File: src/rtl/gp2_share_grant_sched.sv
// Shared-group-2 grant scheduler: latches one request flag vector, sorts each flagged requestor
// onto column bank 0 or 1 by mode set, then grants at most one requestor per bank per cycle.
module gp2_share_grant_sched #(
  parameter int SHARED_BANK_NUM    = 5,
  parameter int RQST_ADDR_BITWIDTH = 2,
  parameter int MODE_BITWIDTH      = 3,
  parameter int IDX_BITWIDTH       = 3
) (
  input  logic                                          sys_clk,
  input  logic                                          rstn,
  input  logic                                          rqst_valid_i,
  output logic                                          rqst_ready_o,
  input  logic [SHARED_BANK_NUM-1:0]                    share_rqstFlag_i,
  input  logic [RQST_ADDR_BITWIDTH*SHARED_BANK_NUM-1:0] rqst_addr_i,
  input  logic [MODE_BITWIDTH-1:0]                      modeSet_i,
  output logic                                          bank0_en_o,
  output logic [IDX_BITWIDTH-1:0]                       bank0_idx_o,
  output logic                                          bank1_en_o,
  output logic [IDX_BITWIDTH-1:0]                       bank1_idx_o,
  output logic [SHARED_BANK_NUM-1:0]                    grant_o,
  output logic                                          serve_done_o,
  output logic [1:0]                                    dbg_state_o
);

  // Handshake: a vector is consumed on a rising edge where rqst_valid_i & rqst_ready_o;
  // ready is high only in IDLE, and valid is ignored (vector not consumed) in any other state.
  typedef enum logic [1:0] {
    ST_IDLE  = 2'd0,
    ST_SERVE = 2'd1,
    ST_DONE  = 2'd2
  } state_t;

  state_t                         r_state;
  state_t                         w_state_nxt;
  logic [SHARED_BANK_NUM-1:0]     r_pend0;
  logic [SHARED_BANK_NUM-1:0]     r_pend1;
  logic [SHARED_BANK_NUM-1:0]     w_pend0_nxt;
  logic [SHARED_BANK_NUM-1:0]     w_pend1_nxt;
  logic [SHARED_BANK_NUM-1:0]     w_map0;
  logic [SHARED_BANK_NUM-1:0]     w_map1;
  logic [SHARED_BANK_NUM-1:0]     w_gnt0;
  logic [SHARED_BANK_NUM-1:0]     w_gnt1;
  logic [SHARED_BANK_NUM-1:0]     w_rem0;
  logic [SHARED_BANK_NUM-1:0]     w_rem1;
  logic [IDX_BITWIDTH-1:0]        w_idx0;
  logic [IDX_BITWIDTH-1:0]        w_idx1;
  logic [RQST_ADDR_BITWIDTH-1:0]  w_addr;
  logic                           w_accept;
  logic                           w_serve;

  // Bank sort of the incoming vector; unmapped (mode, addr) pairs are dropped here.
  always_comb begin
    w_map0 = '0;
    w_map1 = '0;
    w_addr = '0;
    for (int i = 0; i < SHARED_BANK_NUM; i++) begin
      w_addr = rqst_addr_i[i*RQST_ADDR_BITWIDTH +: RQST_ADDR_BITWIDTH];
      if (share_rqstFlag_i[i]) begin
        case (modeSet_i)
          MODE_BITWIDTH'(0), MODE_BITWIDTH'(1): begin
            w_map0[i] = ~w_addr[0];
            w_map1[i] = w_addr[0];
          end
          MODE_BITWIDTH'(2), MODE_BITWIDTH'(3): begin
            w_map0[i] = ~w_addr[1];
            w_map1[i] = w_addr[1];
          end
          MODE_BITWIDTH'(4): begin
            w_map0[i] = (w_addr[1:0] == 2'b01);
            w_map1[i] = (w_addr[1:0] == 2'b10);
          end
          MODE_BITWIDTH'(5): begin
            w_map0[i] = (w_addr[1:0] == 2'b00);
            w_map1[i] = (w_addr[1:0] == 2'b11);
          end
          default: begin
            w_map0[i] = 1'b0;
            w_map1[i] = 1'b0;
          end
        endcase
      end
    end
  end

  // Lowest pending index wins each bank; scanning downward leaves the lowest hit last.
  always_comb begin
    w_gnt0 = '0;
    w_gnt1 = '0;
    w_idx0 = '0;
    w_idx1 = '0;
    for (int i = SHARED_BANK_NUM - 1; i >= 0; i--) begin
      if (r_pend0[i]) begin
        w_idx0    = IDX_BITWIDTH'(i);
        w_gnt0    = '0;
        w_gnt0[i] = 1'b1;
      end
      if (r_pend1[i]) begin
        w_idx1    = IDX_BITWIDTH'(i);
        w_gnt1    = '0;
        w_gnt1[i] = 1'b1;
      end
    end
  end

  assign w_rem0   = r_pend0 & ~w_gnt0;
  assign w_rem1   = r_pend1 & ~w_gnt1;
  assign w_accept = rqst_valid_i && (r_state == ST_IDLE);
  assign w_serve  = (r_state == ST_SERVE);

  always_comb begin
    w_state_nxt = r_state;
    w_pend0_nxt = r_pend0;
    w_pend1_nxt = r_pend1;
    case (r_state)
      ST_IDLE: begin
        if (w_accept) begin
          w_pend0_nxt = w_map0;
          w_pend1_nxt = w_map1;
          w_state_nxt = (|(w_map0 | w_map1)) ? ST_SERVE : ST_DONE;
        end
      end
      ST_SERVE: begin
        w_pend0_nxt = w_rem0;
        w_pend1_nxt = w_rem1;
        if (!(|(w_rem0 | w_rem1))) begin
          w_state_nxt = ST_DONE;
        end
      end
      ST_DONE: begin
        w_state_nxt = ST_IDLE;
      end
      default: begin
        w_state_nxt = ST_IDLE;
        w_pend0_nxt = '0;
        w_pend1_nxt = '0;
      end
    endcase
  end

  always_ff @(posedge sys_clk) begin
    if (!rstn) begin
      r_state <= ST_IDLE;
      r_pend0 <= '0;
      r_pend1 <= '0;
    end else begin
      r_state <= w_state_nxt;
      r_pend0 <= w_pend0_nxt;
      r_pend1 <= w_pend1_nxt;
    end
  end

  assign rqst_ready_o = (r_state == ST_IDLE);
  assign bank0_en_o   = w_serve && (|r_pend0);
  assign bank1_en_o   = w_serve && (|r_pend1);
  assign bank0_idx_o  = bank0_en_o ? w_idx0 : '0;
  assign bank1_idx_o  = bank1_en_o ? w_idx1 : '0;
  assign grant_o      = w_serve ? (w_gnt0 | w_gnt1) : '0;
  assign serve_done_o = (r_state == ST_DONE);
  assign dbg_state_o  = r_state;

endmodule

File: config.mk
export PLATFORM = asap7
export DESIGN_NAME = gp2_share_grant_sched
export DESIGN_NICKNAME = d
export VERILOG_FILES = /design/src/rtl/gp2_share_grant_sched.sv
export SDC_FILE = /design/constraint.sdc
export NUM_CORES = 1
export LEC_CHECK = 0
export BUFFER_PORTS_ARGS = -buffer_cell BUFx2_ASAP7_75t_R
export CORE_MARGIN = 1
export CORE_UTILIZATION = 49
export CORNER = BC
export CTS_BUF_LIST = BUFx16f_ASAP7_75t_R
export CTS_CLUSTER_DIAMETER = 25
export DETAILED_ROUTE_END_ITERATION = 6
export GPL_TIMING_DRIVEN = 0
export PLACE_DENSITY = 0.77
export SETUP_SLACK_MARGIN = 2.0
export SLEW_MARGIN = 10
export SYNTH_ARGS = -nofsm -noshare
export SYNTH_HDL_FRONTEND = slang
export SYNTH_SLANG_ARGS = --single-unit
export TNS_END_PERCENT = 1
File: constraint.sdc
# times in ps, capacitances in fF
create_clock -name sys_clk -period 185 [get_ports sys_clk]
set_input_delay 18.5 -clock sys_clk [delete_from_list [all_inputs] [get_ports sys_clk]]
set_output_delay 18.5 -clock sys_clk [all_outputs]
set_load 3 [all_outputs]
# [Yosys cells after proc, flatten, opt, wreduce, memory -nomap -nowiden]
# Cells that the tools add are included.
[word_totals] word_cells=114 mem_bits_rw=0 out_inout_bits=17 reg_bits=12 input_bits=21 rom_bits=0 latch_bits=0 memories=0
[op_classes] n_div=0 mul=0 n_eq_ne=24 n_shift=0 muxes=51 addsub=0 n_reduce_logical=18 n_lt_le_gt_ge=0 bitwise=18
[op_table] operator="5-bit two-way mux" count=13
[op_table] operator="1-bit one-hot mux with 4 select lines" count=10
[op_table] operator="3-bit two-way mux" count=12
[op_table] operator="5-bit one-hot mux with 3 select lines" count=2
[op_table] operator="2-bit equality test (second input constant)" count=11
[op_table] operator="5-bit OR reduction" count=4
[op_table] operator="5-bit OR" count=3
[op_table] operator="2-bit by 1-bit equality test with 1-bit output (second input constant)" count=6
[op_table] operator="2-bit logical NOT" count=6
[op_table] operator="1-bit NOT" count=11
[op_table] operator="5-bit AND" count=2
[op_table] operator="1-bit two-way mux" count=10
[op_table] operator="5-bit NOT" count=2
[op_table] operator="3-bit by 2-bit equality test with 1-bit output (second input constant)" count=2
[op_table] operator="3-bit equality test (second input constant)" count=2
[op_table] operator="2-bit two-way mux" count=3
[op_table] operator="2-bit one-hot mux with 2 select lines" count=1
[op_table] operator="2-bit AND reduction" count=2
[op_table] operator="2-bit OR reduction" count=2
[op_table] operator="3-bit by 1-bit equality test with 1-bit output (second input constant)" count=1
[op_table] operator="1-bit logical AND" count=3
[op_table] operator="3-bit logical NOT" count=1
[op_table] operator="2-bit by 1-bit inequality test with 1-bit output (second input constant)" count=1
[op_table] operator="2-bit inequality test (second input constant)" count=1

# [Longest topological paths before layout]
# Gate-level depths: netlist (run 1).
[logic_depth] depth_word=11 depth_mapped=9

# [Worst setup path before layout (run 1)]
# OpenSTA, ideal clock, no wires.
[synth_path] kind="flip-flop to flip-flop" from="register r_state[0] (netlist: dbg_state_o[0])" to="register r_state[1] (netlist: dbg_state_o[1])" setup_time_ps=15.2 required_ps=169.8 slack_ps=0.3 period_less_slack_ps=184.7 t_arrival_ps=169.5 stages_incl_launch_ff=8 cell_sequence="DFFHQNx1 INVx1 NAND2x1 OR3x1 OA21x2 OAI21x1 OR3x1 AOI21x1"
[synth_via] elab_chain_len=4
[synth_lines] item="start: declaration" line="33" text="state_t r_state;"
[synth_lines] item="start signal: assignment" line="146" text="r_state <= w_state_nxt;"
[synth_lines] item="2-bit logical NOT" line="107, 114"
[synth_lines] item="1-bit logical AND" line="107" text="assign w_accept = rqst_valid_i && (r_state == ST_IDLE);"
[synth_lines] item="2-bit by 1-bit inequality test with 1-bit output (no source line)"
[synth_lines] item="2-bit AND reduction (no source line)"
# Several ways; a longest one is shown, not always the timed one.
# A chain may end at the register's enable or synchronous reset.

# [Final worst setup path (run 1)]
[layout_path] from="register r_pend1[1]" to="register r_state[1] (netlist: dbg_state_o[1])"
[layout_via] elab_chain_len=8
[layout_lines] item="start: declaration" line="36" text="logic [SHARED_BANK_NUM-1:0] r_pend1;"
[layout_lines] item="start signal: assignment" line="148" text="r_pend1 <= w_pend1_nxt;"
[layout_lines] item="5-bit two-way mux (2 in series)" line="97" text="if (r_pend1[i]) begin"
[layout_lines] item="5-bit NOT" line="106" text="assign w_rem1 = r_pend1 & ~w_gnt1;"
[layout_lines] item="5-bit AND (*)" line="106"
[layout_lines] item="5-bit OR (*)" line="125" text="if (!(|(w_rem0 | w_rem1))) begin"
[layout_lines] item="5-bit OR reduction (*)" line="125"
[layout_lines] item="2-bit inequality test (no source line) (*)"
[layout_lines] item="2-bit AND reduction (no source line) (*)"
# Every way passes the cells marked *; elsewhere a longest branch is shown, timed or not.

==> summary.txt, run 1 <==
Job
  • Max-cap viol count: 0

Route
  • Vias: 1,728
  • DR pass1 iterations: 2
  • Via-to-Cell Ratio: 6.353
  • Wire length per cell: 1.559 µm
  • Antenna viol nets, final: 0
  • M2 WL: 163 µm
  • # DRC: 0
  • DR WL M4: 38 µm
  • Routed M3 length: 208 µm
  • WL final: 424 µm
  • Initial DRC count: 7

Floorplan
  • # IOs: 38
  • Core ar.: 36.89 µm²
  • Initial Util: roughly 52%
  • Die area: 67.83 µm²
  • Die Span Y: 8.236 µm
  • Row count: 22
  • Die X-Extent: roughly 8.2 µm

Run status
  • Status: complete, no violations

Global route
  • GRT overflow: 0
  • M3 GRT Util: 16.58%
  • Vias in the first global route: approximately 1,700
  • Gr busiest metal: M3
  • Grt M2 use: 16.30%
  • M4 global-route usage: under 10%
  • Largest net degree at the start of global routing: 11
  • GRT Total Usage: 7.862%
  • First-pass GRT wire length: 693 µm

Yosys
  • Post-Syn Nets: 203
  • Post-synth cell types: 26
  • Synth warnings: 1
  • Synth async-reset ratio: 0%
  • Sequential area share after synthesis: 18.36%
  • Cell taking the most area after synthesis: DFFHQNx1
  • Synth Instances: 182
  • Top cell type's share of synthesized area: 18.36%
  • Top post-synthesis cells by area: DFFHQNx1, AND2x2, OA21x2, AND3x1, OA211x2
  • Flops & latches, synth: 12
  • Post-Syn Area: approximately 19 µm²
  • Top FF cell, synth: DFFHQNx1
  • Top cell types by occurrence after synthesis: AND2x2, INVx1, AND3x1
  • Post-Syn Area per Cell: about 0.10 µm²
  • Top-count cell post-synth: AND2x2

Finish
  • Nets@finish: 250
  • Final Util: between 60% and 70%
  • Layout area overhead: 31.52%
  • Final Instance Area: 25.06 µm²
  • Fillers: 230
  • Share of layout cells above drive strength 1: 54.82%
  • Fin cells: 272
  • # diodes: 0

Worst setup path
  • Crit path DAT: 197 ps
  • CP bufs+invs: 1
  • Crit-path slowest cell: DFFHQNx1
  • Worst reg-to-reg setup slack: between 5 and 6 ps
  • Startpoint types: register
  • CP peak stage delay: 40 ps
  • Cell family with most CP delay: compound AO/OA/AOI/OAI gates
  • CP endpoint kind: register
  • Crit path depth: 8
  • Crit-path cells: AND2x4 -> BUFx3 -> MAJx2 -> AO21x1 -> OA211x2 -> OAI21x1 -> OR3x1 -> AOI21x1
  • Worst endpoint required time: between 200 and 250 ps
  • Max Fanout on Critical Path: 6
  • Crit path kind: reg2reg
  • Worst R2R Path Depth: 8

Clocking
  • Clock root buffer: BUFx16f
  • CTS Buffer Depth: 2
  • Clock Latency Late Sink: 28 ps
  • CTS buffer count: 3
  • Reg clk slew, reported paths: 7 ps
  • CTS sink cnt: 12
  • CTS hold repair buffers: 0
  • # H-tree levels: 1
  • TritonCTS clock tree: done

Timing
  • Final hold vios: 0
  • Fmax: around 5600 MHz
  • Fin crit period: 179.2 ps
  • Measured slew at the worst slew-check pin: about 47 ps
  • Clock Skews: ~1.1 ps
  • # setup viols final: 0
  • Worst hold slack: 7.753 ps
  • Tcrit/Tclk final: 96.85%
  • Max_slew headroom: 85.44%
  • Count of pins over their slew limit: 0
  • Unrepaired setup endpoints after global routing: true
  • Worst Slack Setup Final: 5.829 ps

Worst hold path
  • Hold Path Class: in2reg
  • Hold depth: 3

Power
  • Static Leak: ~0.018 µW
  • PD cells: 26,320 nW/µm²
  • Peak supply drop: 8.143 mV

Placed design
  • Cell Area, Placed: 23.02 µm²
  • Placer Congestion: 0.5002
  • Dpl ws: -9.507 ps
  • HPWL after detailed placement: 329 µm
  • Post-Place Cells: 262
  • IO Port Bufs: 36
where the power goes:
part	switching (µW)	total, µW	leakage (µW)	internal (µW)
sequential	13.8	138	0.00200	124
clock	49.6	199	0.00101	149
combinational	168	323	0.0148	155
total	231	660	0.0178	428
metal layers:
layer  part of all wire [%]  vias up
M1                        -      733
M2                       38      896
M3                       49       84
M4                      9.0       15
M5                      3.5        0
M6                        0        0
M7                        0        -
logic make-up after synthesis:
group | Yosys count | synth area share [%]
AO/OA/AOI/OAI | 63 | 37.18
adder cells (fa/ha/maj) | 1 | 0.6886
buffers and inverters | 34 | 10.48
flip-flops | 12 | 18.36
AND/OR/NAND/NOR | 72 | 33.28
metrics by stage:
step | setup TNS [ps] | total power (µW)
floorplan | 0 | 369.6
global placement | -14.27 | 423.9
detailed placement | -14.00 | 424.3
CTS | 0 | 652.5
global route | 0 | 675.4
finish | 0 | 659.6
worst min-delay path: stages:
cell and delay (ps):
BUFx2 11, INVx1 7, AOI221x1 9
registers in the layout, indices dropped and copies added (netlist names):
| register | count |
|---|---|
| r_pend0 | 5 |
| r_pend1 | 5 |
| dbg_state_o | 2 |
worst paths after layout:
check | startpoint | to
max | r_pend1[1] | dbg_state_o[1]
min | rstn | r_pend0[3]
max reg2reg | r_pend1[1] | dbg_state_o[1]
min reg2reg | r_pend0[4] | r_pend0[4]
placed cells by master (no fill, tap or decap), types with 8 or more instances in the layout:
| cell | n |
|---|---|
| AND3x1 | 17 |
| AO32x1 | 8 |
| NAND2x1 | 10 |
| OA21x2 | 18 |
| INVx1 | 23 |
| BUFx2 | 37 |
| BUFx3 | 10 |
| OA211x2 | 14 |
| AND2x2 | 25 |
| DFFHQNx1 | 11 |
| AO21x1 | 8 |
area by class of cell:
type	instances	area (µm²)	area share, %
Clock inverter	1	0.05832	0.2327
Clock buffer	3	0.9623	3.839
Tap cell	44	1.283	5.119
Buffer	7	0.7582	3.025
Inverter	26	1.210	4.828
Timing Repair Buffer	43	3.251	12.97
Sequential cell	12	3.514	14.02
Multi-Input combinational cell	136	14.03	55.96
what timing repair did:
item                                    in CTS  in global routing
pin swaps                                    1                  1
resized for setup                            9                  4
endpoints found under the setup margin       8                  4
setup buffers                                7                  0
Note: power is estimated with default switching activity, not from simulation.
==> run 2, diff against run 1 <==
--- a/config.mk
+++ b/config.mk
@@ -5,15 +5,15 @@
 export SDC_FILE = /design/constraint.sdc
 export NUM_CORES = 1
 export LEC_CHECK = 0
-export BUFFER_PORTS_ARGS = -buffer_cell BUFx2_ASAP7_75t_R
+export BUFFER_PORTS_ARGS = -buffer_cell BUFx4_ASAP7_75t_R
 export CORE_MARGIN = 1
-export CORE_UTILIZATION = 49
+export CORE_UTILIZATION = 35
 export CORNER = BC
 export CTS_BUF_LIST = BUFx16f_ASAP7_75t_R
 export CTS_CLUSTER_DIAMETER = 25
 export DETAILED_ROUTE_END_ITERATION = 6
 export GPL_TIMING_DRIVEN = 0
-export PLACE_DENSITY = 0.77
+export PLACE_DENSITY = 0.59
 export SETUP_SLACK_MARGIN = 2.0
 export SLEW_MARGIN = 10
 export SYNTH_ARGS = -nofsm -noshare
==> summary.txt, run 2 (synthesized netlist as in run 1, its figures left out) <==
Worst setup path
  • Critical Path Source: r_pend0[0] (was r_pend1[1])
  • Worst endpoint required time: 167 ps (was 202 ps)
  • Crit path kind: reg2out (was reg2reg)
  • Startpoint types: register (unchanged)
  • Crit path DAT: 165 ps (was 197 ps)
  • Max Fanout on Critical Path: 4 (was 6)
  • Worst R2R Start: r_pend1[1] (unchanged)
  • CP endpoint kind: output pin (was register)

Placed design
  • Post-Place Cells: 272 (was 262)
  • Cell Area, Placed: 24.36 µm² (was 23.02 µm²)
  • HPWL after detailed placement: 354.5 µm (was 329 µm)
  • Placer Congestion: 0.5094 (was 0.5002)
  • IO Port Bufs: 36 (unchanged)
  • Dpl ws: -15.05 ps (was -9.507 ps)

Clocking
  • CTS buffer count: 3 (unchanged)
  • Reg clk slew, reported paths: 7 ps (about the same)
  • CTS hold repair buffers: 0 (unchanged)
  • TritonCTS clock tree: done (unchanged)
  • # H-tree levels: 1 (unchanged)
  • Clock Latency Late Sink: 27 ps (was 28 ps)
  • CTS Buffer Depth: 2 (unchanged)
  • CTS sink cnt: 12 (unchanged)
  • Clock root buffer: BUFx16f (unchanged)

Route
  • Routed M3 length: 210 µm (was 208 µm)
  • Antenna viol nets, final: 0 (unchanged)
  • Via-to-Cell Ratio: 6.114 (was 6.353)
  • Initial DRC count: 24 (was 7)
  • DR WL M4: 30 µm (was 38 µm)
  • # DRC: 0 (unchanged)
  • Wire length per cell: 1.534 µm (was 1.559 µm)
  • WL final: 431 µm (was 424 µm)
  • M2 WL: 174 µm (was 163 µm)
  • Vias: 1,718 (was 1,728)
  • DR pass1 iterations: 4 (was 2)

Timing
  • Count of pins over their slew limit: 0 (unchanged)
  • # setup viols final: 0 (unchanged)
  • Fin crit period: 183.4 ps (was 179.2 ps)
  • Final hold vios: 0 (unchanged)
  • Clock Skews: 0.8542 ps (was 1.126 ps)
  • Measured slew at the worst slew-check pin: 47.25 ps (was 46.58 ps)
  • Final TNS setup: 0 ps (unchanged)
  • Tcrit/Tclk final: 99.12% (was 96.85%)
  • Fmax: 5454 MHz (was 5581 MHz)
  • Worst Slack Setup Final: 1.634 ps (was 5.829 ps)
  • Unrepaired setup endpoints after global routing: true (unchanged)
  • Max_slew headroom: 85.23% (was 85.44%)

Finish
  • Final Instance Area: 26.42 µm² (was 25.06 µm²)
  • Fin cells: 281 (was 272)
  • Most common cell after layout, fill and taps aside: BUFx4 (was BUFx2)
  • # diodes: 0 (unchanged)
  • Fillers: 294 (was 230)
  • Layout area overhead: 38.64% (was 31.52%)
  • Most frequent cells in the layout: BUFx4, AND2x2, INVx1, OA21x2, AND3x1 (was BUFx2, AND2x2, INVx1, OA21x2, AND3x1)
  • Nets@finish: 249 (was 250)
  • Share of layout cells above drive strength 1: 54.63% (was 54.82%)

Global route
  • GRT Total Usage: 6.385% (was 7.862%)
  • Gr busiest metal: M2 (was M3)
  • GRT overflow: 0 (unchanged)
  • First-pass GRT wire length: 728 µm (was 693 µm)
  • Vias in the first global route: 1,661 (was 1,656)
  • M3 GRT Util: 12.94% (was 16.58%)
  • Grt M2 use: 13.61% (was 16.30%)
  • Largest net degree at the start of global routing: 11 (unchanged)
  • M4 global-route usage: 1.548% (was 2.518%)

Worst hold path
  • Hold_sp: rstn (unchanged)
  • Hold Path Class: in2reg (unchanged)

Power
  • Peak supply drop: 5.317 mV (was 8.143 mV)
  • P_sw: 229.2 µW (was 231.1 µW)
  • Logic pwr share: 50.1% (was 48.9%)
  • Sw frac: 33.98% (was 35.03%)
  • PD cells: 25,530 nW/µm² (was 26,320 nW/µm²)
  • Flop pwr share: 20.5% (was 20.9%)
  • Static Leak: 0.01915 µW (was 0.01784 µW)
  • Internal power: 445.2 µW (was 428.5 µW)
  • Clk network pwr share: 29.4% (was 30.1%)

Floorplan
  • Core ar.: 53.54 µm² (was 36.89 µm²)
  • Die area: 87.95 µm² (was 67.83 µm²)
  • Initial Util: 35.59% (was 51.66%)
  • Die Span Y: 9.378 µm (was 8.236 µm)
  • Row count: 27 (was 22)
  • Die X-Extent: 9.378 µm (was 8.236 µm)
  • # IOs: 38 (unchanged)

Job
  • Max-cap viol count: 0 (unchanged)

Run status
  • Status: complete, no violations (unchanged)
-- run 2: final cells by class --
type                       count  area [µm²]  share of cell area (%)
buffer                         8      0.9040                   3.422
clock buffer                   3      0.9623                   3.642
clock inverter                 1     0.05832                  0.2208
inverter                      26       1.210                   4.581
multi-input combinational    136       13.97                   52.87
sequential                    12       3.514                   13.30
tap                           54       1.575                   5.960
timing repair buffer          41       4.228                   16.00
-- run 2: what timing repair did --
item                       CTS  global route
gates cloned                 0             0
pin swaps                    2             1
setup endpoints to repair    9             7
gates resized for setup     11             4
setup buffers                5             0
-- run 2: metal layers --
| layer | vias up | share of wire (%) |
|---|---|---|
| M4 | 17 | 7.0 |
| M7 | - | 0 |
| M6 | 0 | 0 |
| M2 | 898 | 40 |
| M1 | 731 | - |
| M3 | 72 | 49 |
| M5 | 0 | 3.7 |
-- run 2: critical path, stage by stage (launching register included) --
cell,delay [ps]
DFFHQNx1,37
BUFx6f,15
AND3x4,21
AND2x4,16
AND3x1,20
OR2x2,16
BUFx6f,12
-- run 2: final timing paths --
kind                                  endpoint  depth (start not counted)  slack, ps
worst min-delay path                r_pend0[3]                          3         13
worst min register to register      r_pend0[3]                          1         55
worst max-delay path                grant_o[4]                          6          2
worst max register to register  dbg_state_o[0]                          7          4
-- run 2: stage by stage --
stage	hold WS (ps)	utilization [%]	power [µW]
finish	12.84	49.35	674.4
global route	13.44	49.35	694.3
CTS	12.50	49.16	673.1
detailed placement	42.31	45.51	444.3
global placement	42.02	45.51	444.0
floorplan	21.65	-	369.6
-- run 2: power groups by stage --
stage / combinational [µW] / sequential, µW / clock, µW
after floorplan: 231 / 139 / 0
after global placement: 304 / 140 / 0
after detailed placement: 304 / 140 / 0
after CTS: 336 / 138 / 199
after global routing: 352 / 139 / 203
final: 338 / 138 / 198
==> run 3, diff against run 2 <==
--- a/config.mk
+++ b/config.mk
@@ -6,7 +6,7 @@
 export NUM_CORES = 1
 export LEC_CHECK = 0
 export BUFFER_PORTS_ARGS = -buffer_cell BUFx4_ASAP7_75t_R
-export CORE_MARGIN = 1
+export CORE_MARGIN = 0.75
 export CORE_UTILIZATION = 35
 export CORNER = BC
 export CTS_BUF_LIST = BUFx16f_ASAP7_75t_R
==> constraint.sdc (replaced) <==
# times in ps, capacitances in fF
create_clock -name sys_clk -period 185 [get_ports sys_clk]
set_input_delay 46.25 -clock sys_clk [delete_from_list [all_inputs] [get_ports sys_clk]]
set_output_delay 46.25 -clock sys_clk [all_outputs]
set_load 3 [all_outputs]
==> summary.txt, run 3 (synthesized netlist as in run 1, its figures left out) <==
Floorplan
  • Row count: 27 (unchanged)
  • Die X-Extent: 8.878 µm (was 9.378 µm)
  • # IOs: 38 (unchanged)
  • Die Span Y: 8.878 µm (was 9.378 µm)
  • Initial Util: 35.59% (unchanged)
  • Core ar.: 53.54 µm² (unchanged)
  • Die area: 78.82 µm² (was 87.95 µm²)

Route
  • Wire length per cell: 1.512 µm (was 1.534 µm)
  • WL final: 428 µm (was 431 µm)
  • Initial DRC count: 25 (was 24)
  • Antenna viol nets, final: 0 (unchanged)
  • # DRC: 0 (unchanged)
  • Via-to-Cell Ratio: 6.159 (was 6.114)
  • Vias: 1,743 (was 1,718)
  • DR pass1 iterations: 2 (was 4)

Placed design
  • Post-Place Cells: 272 (unchanged)
  • Placer Congestion: 0.5029 (was 0.5094)
  • Dpl ws: -39.89 ps (was -15.05 ps)
  • HPWL after detailed placement: 346.4 µm (was 354.5 µm)
  • Cell Area, Placed: 24.44 µm² (was 24.36 µm²)
  • IO Port Bufs: 36 (unchanged)

Worst setup path
  • Startpoint types: register (unchanged)
  • Worst endpoint required time: 139 ps (was 167 ps)
  • Crit path DAT: 161 ps (was 165 ps)
  • Worst R2R Path Depth: 7 (unchanged)
  • Crit path kind: reg2out (unchanged)
  • CP endpoint kind: output pin (unchanged)
  • Worst reg-to-reg setup slack: 7 ps (was 4 ps)
  • Max Fanout on Critical Path: 3 (was 4)
  • Worst R2R Start: dbg_state_o[0] (was r_pend1[1])
  • Crit Reg-Reg Endpoint: dbg_state_o[1] (was dbg_state_o[0])

Worst hold path
  • WHS Endpoint: r_pend0[3] (unchanged)
  • Hold_sp: rstn (unchanged)
  • Hold depth: 3 (unchanged)
  • Hold Path Class: in2reg (unchanged)

Global route
  • GRT overflow: 0 (unchanged)
  • Largest net degree at the start of global routing: 11 (unchanged)
  • Vias in the first global route: 1,640 (was 1,661)
  • GRT Total Usage: 7.244% (was 6.385%)
  • First-pass GRT wire length: 730 µm (was 728 µm)

Timing
  • Tcrit/Tclk final: 111.9% (was 99.12%)
  • Measured slew at the worst slew-check pin: 45.93 ps (was 47.25 ps)
  • Max_slew headroom: 85.65% (was 85.23%)
  • Worst Slack Setup Final: -22.04 ps (was 1.634 ps)
  • Clock Skews: 1.517 ps (was 0.8542 ps)
  • Fmax: 4830 MHz (was 5454 MHz)
  • Count of pins over their slew limit: 0 (unchanged)
  • Fin crit period: 207.0 ps (was 183.4 ps)
  • # setup viols final: 12 (was 0)
  • Unrepaired setup endpoints after global routing: true (unchanged)
  • Worst hold slack: 40.98 ps (was 12.84 ps)
  • Final hold vios: 0 (unchanged)

Power
  • Peak supply drop: 5.762 mV (was 5.317 mV)
  • PD cells: 25,330 nW/µm² (was 25,530 nW/µm²)
  • Final Power: 692.0 µW (was 674.4 µW)
  • Static Leak: 0.02042 µW (was 0.01915 µW)

Clocking
  • Clock Latency Late Sink: 28 ps (was 27 ps)
  • CTS hold repair buffers: 0 (unchanged)
  • CTS Buffer Depth: 2 (unchanged)
  • # H-tree levels: 1 (unchanged)
  • Clock root buffer: BUFx16f (unchanged)
  • Reg clk slew, reported paths: 8 ps (was 7 ps)
  • CTS buffer count: 3 (unchanged)
  • TritonCTS clock tree: done (unchanged)
  • CTS sink cnt: 12 (unchanged)

Finish
  • # diodes: 0 (unchanged)
  • Footprint of the multi-input gates: 14.14 µm² (was 13.97 µm²)
  • Register area: 3.514 µm² (unchanged)
  • Fillers: 303 (was 294)
  • Most common cell after layout, fill and taps aside: BUFx4 (unchanged)
  • Layout area overhead: 43.38% (was 38.64%)
  • Nets@finish: 251 (was 249)
  • Final Instance Area: 27.32 µm² (was 26.42 µm²)
  • Fin cells: 283 (was 281)
  • Most frequent cells in the layout: BUFx4, AND2x2, INVx1, OA21x2, AND3x1 (unchanged)
  • Share of layout cells above drive strength 1: 56.33% (was 54.63%)

Run status
  • Failing checks: negative setup slack
  • Status: finished with violations (was complete, no violations)

Job
  • Max-cap viol count: 0 (unchanged)
-- run 3: cell types whose count changed in the layout (fill, tap and decap cells not counted), moves of 2 or more --
cell | before | now
INVx2 | 3 | 5
INVx1 | 23 | 21
BUFx6f | 6 | 9
BUFx3 | 6 | 8
BUFx12f | 0 | 2
BUFx4f | 1 | 4
BUFx4 | 34 | 27
-- run 3: where the power goes --
part / total, µW / switching [µW] / leakage (µW) / internal [µW]
clock network: 200 / 50.5 / 0.00101 / 149
logic: 354 / 171 / 0.0174 / 183
registers: 138 / 14.2 / 0.00200 / 124
-- run 3: critical path, stage by stage, from the launching register on --
cell and delay, ps:
DFFHQNx1 39, AND2x4 19, AND3x4 21, INVx2 6, OA21x2 16, OA21x2 17
BUFx6f 12
-- run 3: how the worst max path moves through the flow --
| stage | start | endpoint | slack, ps | cells after the start |
|---|---|---|---|---|
| after floorplan | modeSet_i[1] | dbg_state_o[0] | -13 | 8 |
| after global placement | modeSet_i[0] | dbg_state_o[0] | -40 | 8 |
| after detailed placement | modeSet_i[0] | dbg_state_o[0] | -40 | 8 |
| after CTS | r_pend0[0] | grant_o[4] | -24 | 6 |
| after global routing | r_pend1[0] | bank1_idx_o[0] | -26 | 6 |
| final | r_pend1[0] | bank1_idx_o[0] | -22 | 6 |
-- run 3: timing repair --
action / 4_1_cts / 5_1_grt
gates resized for setup: 26 / 10
pin swaps: 3 / 5
setup buffers: 7 / 1
setup endpoints to repair: 17 / 17
-- run 3: metrics by stage --
| step | setup TNS (ps) | util [%] |
|---|---|---|
| after floorplan | -28.94 | - |
| after global placement | -155.9 | 45.64 |
| after detailed placement | -155.2 | 45.64 |
| after CTS | -175.1 | 50.41 |
| after global routing | -210.1 | 51.03 |
| final | -150.9 | 51.03 |
-- run 3: final cells by class --
cell class / count / share of cell area (%)
flip-flops and latches: 12 / 12.86
multi-input cells: 136 / 51.76
plain buffers: 7 / 3.895
well taps: 54 / 5.763
inverters: 26 / 4.536
clock inverters: 1 / 0.2134
clock buffers: 3 / 3.522
repair buffers: 44 / 17.45
-- run 3: layer usage --
metal / wire length, µm / share of wire, % / up-vias / global-route usage, %
M1: - / - / 735 / -
M2: 170 / 40 / 912 / 15.49
M3: 211 / 49 / 82 / 15.21
M4: 34 / 7.9 / 14 / 2.065
M5: 11 / 2.6 / 0 / 2.164
M6: 0 / 0 / 0 / 0
M7: 0 / 0 / - / 0
